===== config.mk =====
export PLATFORM = ihp-sg13g2
export DESIGN_NAME = detector_sequencer
export DESIGN_NICKNAME = d
export VERILOG_FILES = /design/src/rtl/detector_sequencer.sv
export SDC_FILE = /design/constraint.sdc
export NUM_CORES = 1
export LEC_CHECK = 0
export ABC_AREA = 1
export ABC_CLOCK_PERIOD_IN_PS = 800
export BUFFER_PORTS_ARGS = -buffer_cell sg13g2_buf_4
export CORE_MARGIN = 35
export CORE_UTILIZATION = 50
export CTS_BUF_LIST = sg13g2_buf_8
export CTS_CLUSTER_SIZE = 7
export DETAILED_ROUTE_END_ITERATION = 12
export PLACE_DENSITY = 0.78
export RECOVER_POWER = 25
export SYNTH_ARGS = -nofsm -noshare
export SYNTH_HDL_FRONTEND = slang
export SYNTH_SLANG_ARGS = --single-unit

===== constraint.sdc =====
create_clock -name clk -period 0.8 [get_ports clk]
set_input_delay 0 -clock clk [delete_from_list [all_inputs] [get_ports clk]]
set_output_delay 0 -clock clk [all_outputs]
set_load 0.1 [all_outputs]

===== src/rtl/detector_sequencer.sv =====
// Serializes a latched word into the single-bit detector and collects its Moore hits.
// DETSEQ_LSB_FIRST_EN: transmit LSB first instead of the default MSB first.
module detector_sequencer #(
  parameter  int WIDTH = 8,
  localparam int CNT_W = $clog2(WIDTH + 1)
) (
  input  logic             clk,
  input  logic             reset,
  input  logic             in_valid,
  output logic             in_ready,
  input  logic [WIDTH-1:0] in_data,
  output logic             det_w,
  output logic             det_en,
  output logic             det_clr,
  input  logic             det_z,
  output logic             out_valid,
  input  logic             out_ready,
  output logic [WIDTH-1:0] out_hits,
  output logic [CNT_W-1:0] out_count
);

  localparam int IDX_W = $clog2(WIDTH);
  localparam logic [IDX_W-1:0] LAST = IDX_W'(WIDTH - 1);

  typedef enum logic [2:0] {
    S_IDLE,
    S_CLEAR,
    S_SHIFT,
    S_DRAIN,
    S_DONE
  } state_e;

  state_e           state_q, state_d;
  logic [WIDTH-1:0] data_q, data_d;
  logic [IDX_W-1:0] idx_q, idx_d;
  logic [WIDTH-1:0] hits_q, hits_d;
  logic [CNT_W-1:0] count_q, count_d;
  logic             samp_en;
  logic [IDX_W-1:0] samp_k;

  // Maps the transmit slot k to the word bit it carries.
  function automatic logic [IDX_W-1:0] tx_pos(input logic [IDX_W-1:0] k);
`ifdef DETSEQ_LSB_FIRST_EN
    return k;
`else
    return LAST - k;
`endif
  endfunction

  always_ff @(posedge clk or negedge reset) begin
    if (!reset) begin
      state_q <= S_IDLE;
      data_q  <= '0;
      idx_q   <= '0;
      hits_q  <= '0;
      count_q <= '0;
    end else begin
      state_q <= state_d;
      data_q  <= data_d;
      idx_q   <= idx_d;
      hits_q  <= hits_d;
      count_q <= count_d;
    end
  end

  always_comb begin
    state_d = state_q;
    data_d  = data_q;
    idx_d   = idx_q;
    hits_d  = hits_q;
    count_d = count_q;
    samp_en = 1'b0;
    samp_k  = idx_q - IDX_W'(1);
    unique case (state_q)
      S_IDLE: begin
        if (in_valid) begin
          state_d = S_CLEAR;
          data_d  = in_data;
          hits_d  = '0;
          count_d = '0;
        end
      end
      S_CLEAR: begin
        state_d = S_SHIFT;
        idx_d   = '0;
      end
      S_SHIFT: begin
        // z lags the driven bit by one cycle, so slot 0 has nothing to sample.
        samp_en = (idx_q != '0);
        if (idx_q == LAST) state_d = S_DRAIN;
        else idx_d = idx_q + IDX_W'(1);
      end
      S_DRAIN: begin
        samp_en = 1'b1;
        samp_k  = LAST;
        state_d = S_DONE;
      end
      S_DONE: begin
        if (out_ready) state_d = S_IDLE;
      end
      default: state_d = S_IDLE;
    endcase
    if (samp_en && det_z) begin
      hits_d[tx_pos(samp_k)] = 1'b1;
      count_d = count_q + CNT_W'(1);
    end
  end

  assign in_ready  = (state_q == S_IDLE);
  assign det_clr   = (state_q == S_CLEAR);
  assign det_en    = (state_q == S_SHIFT);
  assign det_w     = det_en & data_q[tx_pos(idx_q)];
  assign out_valid = (state_q == S_DONE);
  assign out_hits  = hits_q;
  assign out_count = count_q;

endmodule

Yosys cells after proc, flatten, opt, wreduce, memory -nomap -nowiden
Index checks and enable logic that the tools add are counted.
{ "totals": {"reg_bits": 26, "rom_bits": 0, "out_inout_bits": 17, "mem_bits_rw": 0, "latch_bits": 0, "elab_cells": 53, "memories": 0, "in_bits": 13} }
{ "classes": {"reduce_logical": 11, "bitwise": 2, "n_eq_ne": 9, "n_addsub": 5, "n_mux": 18, "div_mod_pow": 0, "mul": 0, "order_cmp": 3, "n_shift": 0} }
{ "ops": {"columns": ["op", "n"], "rows": [
  ["$mux W8", 3],
  ["$mux W3", 5],
  ["$pmux W3 S5", 1],
  ["$mux W4", 3],
  ["$lt A3 B4 Y1 const B", 2],
  ["$or A8 B8 Y8", 1],
  ["$eq A3 B2 Y1 const B", 2],
  ["$eq A3 B3 Y1 const B", 2],
  ["$pmux W3 S2", 1],
  ["$reduce_and A2 Y1", 3],
  ["$reduce_bool A2 Y1", 3],
  ["$sub A3 B3 Y3 const A", 2],
  ["$add A4 B1 Y4 const B", 1],
  ["$ne A2 B1 Y1 const B", 2],
  ["$ne A2 B2 Y1 const B", 2],
  ["$add A3 B1 Y3 const B", 1],
  ["$bmux W1 S3", 1],
  ["$demux W1 S3", 1],
  ["$eq A3 B1 Y1 const B", 1],
  ["$ge A3 B1 Y1 const B", 1],
  ["$logic_not A3 Y1", 1],
  ["$reduce_and A3 Y1", 1],
  ["$reduce_bool A3 Y1", 1],
  ["$sub A3 B1 Y3 const B", 1],
  ["4 further kinds", 6]
]} }

Longest topological paths before layout
Gate-level depths: netlist (run 1).
{ "logic_depth": {"depth_word": 9, "depth_mapped": 8, "mapped_depth_nobuf": 7} }

Least setup slack after synthesis (run 1)
No wires, ideal clock.
{ "synth_path": {"path_type": "reg-to-reg", "startpoint": "reg state_q[2]", "endpoint": "reg state_q[0]", "t_required_ns": 0.676, "path_slack_ns": -0.903, "setup_time_ns": 0.124, "period_less_slack_ns": 1.703, "path_buffers": 0, "stages_incl_launch_ff": 6, "arrival_time_ns": 1.579, "cell_sequence": "dfrbpq_1 -> inv_1 -> nor3_1 -> nand2b_1 -> nand3_1 -> nor3_1"} }
{ "synth_via": {"elab_chain_cells": 3, "elab_cells_between_ends": 10, "cone_classes": "7 x eq/ne; 1 x mux; 2 x reduce/logical"} }
{ "synth_lines": {"columns": ["element", "line", "text"], "rows": [
  ["start: declaration", "33", "state_e state_q, state_d;"],
  ["start signal: assignment", "58", "state_q <= state_d;"],
  ["$eq A3 B3 Y1 *", null, null],
  ["named net out_valid", "16", "output logic out_valid,"],
  ["$ne A2 B1 Y1 (no line)", null, null],
  ["$reduce_and A3 Y1 (no line)", null, null]
]} }
The timed path passes the listed nets; every way through them passes the cells marked *.
A chain may end at the register's enable or synchronous reset.

Worst setup path after layout (run 1)
{ "layout_path": {"startpoint": "reg idx_q[2]", "endpoint": "out det_w"} }
{ "layout_via": {"elab_chain_cells": 4} }
{ "layout_lines": {"columns": ["element", "line", "text"], "rows": [
  ["start: declaration", "35", "logic [IDX_W-1:0] idx_q, idx_d;"],
  ["start signal: assignment", "60", "idx_q <= idx_d;"],
  ["$sub A3 B3 Y3", "46", "return LAST - k;"],
  ["$bmux W1 S3", "112", "assign det_w = det_en & data_q[tx_pos(idx_q)];"],
  ["$mux W1 (not written as such)", "112", null],
  ["$and A1 B1 Y1", "112", null],
  ["end: declaration", "12", "output logic det_w,"]
]} }
No other way between the ends. The select of a mux whose other input is x is not followed.

==> results.cfg, run 1 <==
[sta]
setup_ws_ps = -131
period_minus_slack_ps = 931
finalSetupViolations = 27
drv_slew = 0
drv_fanout = 0
rsz0062_at_grt = true
clock.fmax_ghz = 1.07
period_share = 1.16
worst_slew_pin_slew_ps = 221
slew-limit-headroom = 0.912
clock-skew-final_ps = 3.06
final_hold_viol_count = 0

[yosys]
yosysTopAreaCell = dfrbpq_1
synthCells = 142
ys_types = 22
syn-cell-area_um2 = 2340
synth-seq-cells = 26
synth_seq_area_share = 0.544
yosys-top-cells-area = dfrbpq_1 (54%), nand2_1 (9.3%), mux2_1 (5.4%)
yosys.area.top_type_share = 0.544
synth_warnings = 1
syn_nets = 155
avgSynthCellArea_um2 = 16.5

[global_route]
grt_max_degree = 9
gr-total-overflow = 0
antenna_found_initial = 0
track_usage = 0.0369
grt_pass1_wl_mm = 8.03
first_global_vias = 1189

[worst_setup_path]
critical_path_required_ps = 800
startpoint_type = flop
critPathMaxFanout = 4
cp-end-kind = output pin
slowest_delay_ps = 210
critPathSlowestCell = dfrbpq_1
path_class = flop to output pin
crit_chain = inv_1 -> buf_1 -> a21oi_1 -> nand3_1 -> nor2b_2 -> buf_8
cp-startpoint = idx_q[2]
reg2reg_from = idx_q[1]
arrival_ps = 930

[layout]
final_nets = 232
n_antenna_cell = 0
utilization = 0.780
drive_gt1_frac = 0.391
area_delta_synth_final_pct = 46.0
final_area_um2 = 3420

[drt]
drt-vias-per-instance = 5.51
drt_first_pass_iters = 4
wire_per_inst_um = 24.4
wirelength_mm = 5.37
vias = 1212
drc = 0
detail-route-antenna-nets = 0
drtIter0Drc = 54

[clock_network]
cts_root_buf = buf_8
htree_num_levels = 2
clkTransAtPathRegs_ps = 30
cts_made_buffers = 5
clkLatencyLatePin_ps = 140
max-clock-path-buffers = 2
clkSinkCount = 26
hold_buffers = 0
cts_tree = built

[placement]
placed_area_um2 = 3060
portBuffers = 29
dp_hpwl_mm = 4.12
place_congestion = 0.508

[status]
status = finished with violations
violations = setup timing

[die]
io_pins = 30
initial_core_util = 0.534
chipHeight_um = 138
die_area_um2 = 19200
fp-row-count = 17
fp.coreArea_um2 = 4380
die_w_um = 138
nWellTaps = 0

[power_and_ir_drop]
pwr-share-seq = 0.393
power_mw = 7.06
p_clk_frac = 0.111
p_sw_frac = 0.383
p_int_mw = 4.36
power_switching_mw = 2.71
p_comb_frac = 0.496
vdd_drop_max_uv = 32200
leakage_nw = 93.1
power.density_nw_per_um2 = 2070

[worst_hold_path]
hold_class = input pin to flop
min_from = in_data[2]

[flow_run]
max_cap_viol_count = 0
[per-stage QoR]
step / worst slack (ps) / instances / hold WS [ps] / TNS (ps)
2_1_floorplan: -572 / 142 / 97.0 / -12770
3_3_place_gp: -41.1 / 203 / 169 / -419
3_5_place_dp: -75.0 / 203 / 171 / -866
4_1_cts: -121 / 218 / 16.2 / -1510
5_1_grt: -210 / 220 / 27.7 / -3780
6_report: -131 / 220 / 32.1 / -2270
[per-layer routing]
metal	wire, um	global-route usage	vias to the layer above
Metal4	180	0.000457	0
Metal1	-	-	640
Metal2	3090	0.0967	526
Metal5	0	0	-
Metal3	2100	0.0548	46
[critical path, delay by kind of cell (launching register included)]
family	cells	cell delay [ps]
AND/OR/NAND/NOR	2	190
AO/OA/AOI/OAI	1	80
buffers and inverters	3	320
flip-flops	1	210
[cells in the final DEF (no fill, tap or decap), types with 2 or more instances in the layout]
cell type / count
nor2_2: 6
buf_4: 24
dfrbpq_2: 5
mux2_1: 7
a21oi_1: 3
xnor2_1: 4
buf_8: 12
buf_2: 8
nand2_1: 15
nand4_1: 2
inv_1: 17
nand2_2: 17
nor2_1: 3
buf_1: 34
o21ai_1: 8
a21oi_2: 3
nand2b_1: 3
nor3_2: 6
nand3_1: 14
dfrbpq_1: 21
inv_2: 3
[cell families (layout without fill, tap and decap cells)]
| group | Yosys count | in the layout | share of synthesized area |
|---|---|---|---|
| mux | 7 | 7 | 0.0543 |
| simple gates | 70 | 70 | 0.258 |
| flops | 26 | 26 | 0.544 |
| buf+inv | 21 | 99 | 0.0643 |
| compound gates | 14 | 14 | 0.0543 |
| xor+xnor | 4 | 4 | 0.0248 |
[area by class of cell]
class                           count  area (um^2)
Inverter                           17         98.0
Multi-Input combinational cell     95         1020
Clock inverter                      3         16.3
Timing Repair Buffer               74          878
Sequential cell                    26         1280
Clock buffer                        5          118
Fill cell                         176          963
[state kept, by name (all words and copies together), names as in the netlist]
signal,count
idx_q,3
out_hits,8
out_count,4
data_q,8
state_q,3
[final timing paths]
path | to | slack [ps] | depth (start not counted)
worst min register to register | out_hits[6] | 290 | 2
worst min-delay path | data_q[2] | 30 | 3
worst max register to register | out_count[3] | -120 | 6
max in group asynchronous | state_q[0] | 370 | 2
min in group asynchronous | data_q[6] | 140 | 1
worst max-delay path | det_w | -130 | 6
[repair_timing]
item | 4_1_cts | 5_1_grt
setup buffers | 7 | 3
pin swaps | 17 | 8
setup endpoints to repair | 25 | 30
resized for setup | 15 | 15
[power by group through the flow]
stage / Combinational [mW] / Sequential (mW) / Clock, mW
final: 3.50 / 2.78 / 0.788
after global routing: 3.70 / 2.82 / 0.852
after CTS: 3.29 / 2.78 / 0.796
after detailed placement: 3.01 / 2.78 / 0
after global placement: 2.93 / 2.75 / 0
after floorplan: 1.55 / 3.30 / 0
[cells in the mapped netlist]
| cell type | number |
|---|---|
| nor2_1 | 6 |
| mux2_1 | 7 |
| inv_1 | 15 |
| buf_8 | 1 |
| a21oi_1 | 6 |
| nand2_1 | 30 |
| nor2_2 | 3 |
| nor2b_1 | 2 |
| o21ai_1 | 8 |
| nor3_1 | 4 |
| nand2b_1 | 3 |
| nand4_1 | 2 |
| xnor2_1 | 4 |
| nand2_2 | 2 |
| nor3_2 | 3 |
| buf_4 | 1 |
| nand3_1 | 14 |
| buf_2 | 1 |
| inv_2 | 2 |
| dfrbpq_1 | 26 |
| and2_1 | 1 |
| buf_1 | 1 |
Note: power is estimated with default switching activity, not from simulation.
==> run 2, diff against run 1 <==
--- a/config.mk
+++ b/config.mk
@@ -8,10 +8,10 @@
 export ABC_AREA = 1
 export ABC_CLOCK_PERIOD_IN_PS = 800
-export BUFFER_PORTS_ARGS = -buffer_cell sg13g2_buf_4
 export CORE_MARGIN = 35
-export CORE_UTILIZATION = 50
+export CORE_UTILIZATION = 56
 export CTS_BUF_LIST = sg13g2_buf_8
 export CTS_CLUSTER_SIZE = 7
 export DETAILED_ROUTE_END_ITERATION = 12
+export DONT_BUFFER_PORTS = 1
 export PLACE_DENSITY = 0.78
 export RECOVER_POWER = 25
==> constraint.sdc (replaced) <==
create_clock -name clk -period 0.8 [get_ports clk]
set_input_delay 0.16 -clock clk [delete_from_list [all_inputs] [get_ports clk]]
set_output_delay 0.16 -clock clk [all_outputs]
set_load 0.1 [all_outputs]
==> results.cfg, run 2 (synthesis gave the netlist of run 1 again) <==
[die]
io_pins = 30
initial_core_util = 0.602
die_w_um = 135
fp-row-count = 16
fp.coreArea_um2 = 3890
die_area_um2 = 18100
chipHeight_um = 135
nWellTaps = 0

[worst_setup_path]
cp-startpoint = idx_q[0]
r2r_end = out_count[2]
rrSetupSlack_ps = -250
cp-end-kind = output pin
startpoint_type = flop
critical_path_required_ps = 640
path_class = flop to output pin
critPathMaxFanout = 6
reg2reg_from = idx_q[0]
arrival_ps = 920
reg2regPathDepth = 8

[clock_network]
cts_tree = built
cts_root_buf = buf_8
max-clock-path-buffers = 2
clkSinkCount = 26
htree_num_levels = 2
clkTransAtPathRegs_ps = 30
cts_made_buffers = 5
clkLatencyLatePin_ps = 150
hold_buffers = 0

[status]
status = finished with violations
violations = setup timing

[drt]
wirelength_mm = 6.40
drtIter0Drc = 103
wire_per_inst_um = 30.2
drc = 0
detail-route-antenna-nets = 0
vias = 1285
drt-vias-per-instance = 6.06
drt_first_pass_iters = 4

[global_route]
grt_pass1_wl_mm = 7.98
antenna_found_initial = 0
gr-total-overflow = 0
first_global_vias = 1160
grt_max_degree = 27
track_usage = 0.0411

[layout]
final_nets = 224
final_area_um2 = 3360
drive_gt1_frac = 0.382
final_common_cell = buf_1
final_cell_mix = buf_1 (32), dfrbpq_1 (21), nand2_1 (17)
utilization = 0.864
stdcell_count = 212
n_antenna_cell = 0
area_delta_synth_final_pct = 43.6

[sta]
period_share = 1.35
clock-skew-final_ps = 3.98
period_minus_slack_ps = 1080
worst_slew_pin_slew_ps = 225
final_hold_viol_count = 0
drv_slew = 0
rsz0062_at_grt = true
drv_fanout = 0
finalSetupViolations = 31
holdWs_ps = 111
clock.fmax_ghz = 0.928
tns_ps = -5050
setup_ws_ps = -278
slew-limit-headroom = 0.910

[power_and_ir_drop]
vdd_drop_max_uv = 27400
power_mw = 7.40
leakage_nw = 70.3
power.density_nw_per_um2 = 2200

[flow_run]
max_cap_viol_count = 0

[placement]
dp_hpwl_mm = 3.94
place_ws_ps = -159
dp.cells = 187
place_congestion = 0.496
placed_area_um2 = 2940
portBuffers = 0

[worst_hold_path]
hold_class = input pin to async pin
-- run 2: area by class of cell --
type	count	area, um^2
sequential	26	1280
multi-input combinational	95	1020
timing repair buffer	66	816
fill	114	528
clock buffer	5	118
inverter	17	105
clock inverter	3	16.3
-- run 2: worst max-delay path by stage --
stage                        end  cells after the start
floorplan                  det_w                      4
detailed placement         det_w                      7
global route        out_count[2]                      8
CTS                        det_w                      7
finish                     det_w                      7
global placement     out_hits[2]                      7
-- run 2: critical path: stages, from the launching register on --
cell      delay [ps]
dfrbpq_2         210
nor2_2            90
nand2_1           70
and2_1            80
nand3_1           40
nand2_1           80
nor2b_2           80
buf_8            120
-- run 2: layer usage --
metal	wire length (um)	global-route usage
Metal5	0	0
Metal4	709	0.00200
Metal3	2300	0.0596
Metal2	3400	0.108
-- run 2: power by group --
group	switching [mW]	internal [mW]	total, mW
clock network	0.320	0.473	0.793
registers	0.310	2.49	2.80
logic	2.23	1.58	3.81
-- run 2: what timing repair did --
item,CTS,global route
pin swaps,21,7
setup buffers,15,7
resized for setup,18,17
cloned,0,0
endpoints found under the setup margin,28,32
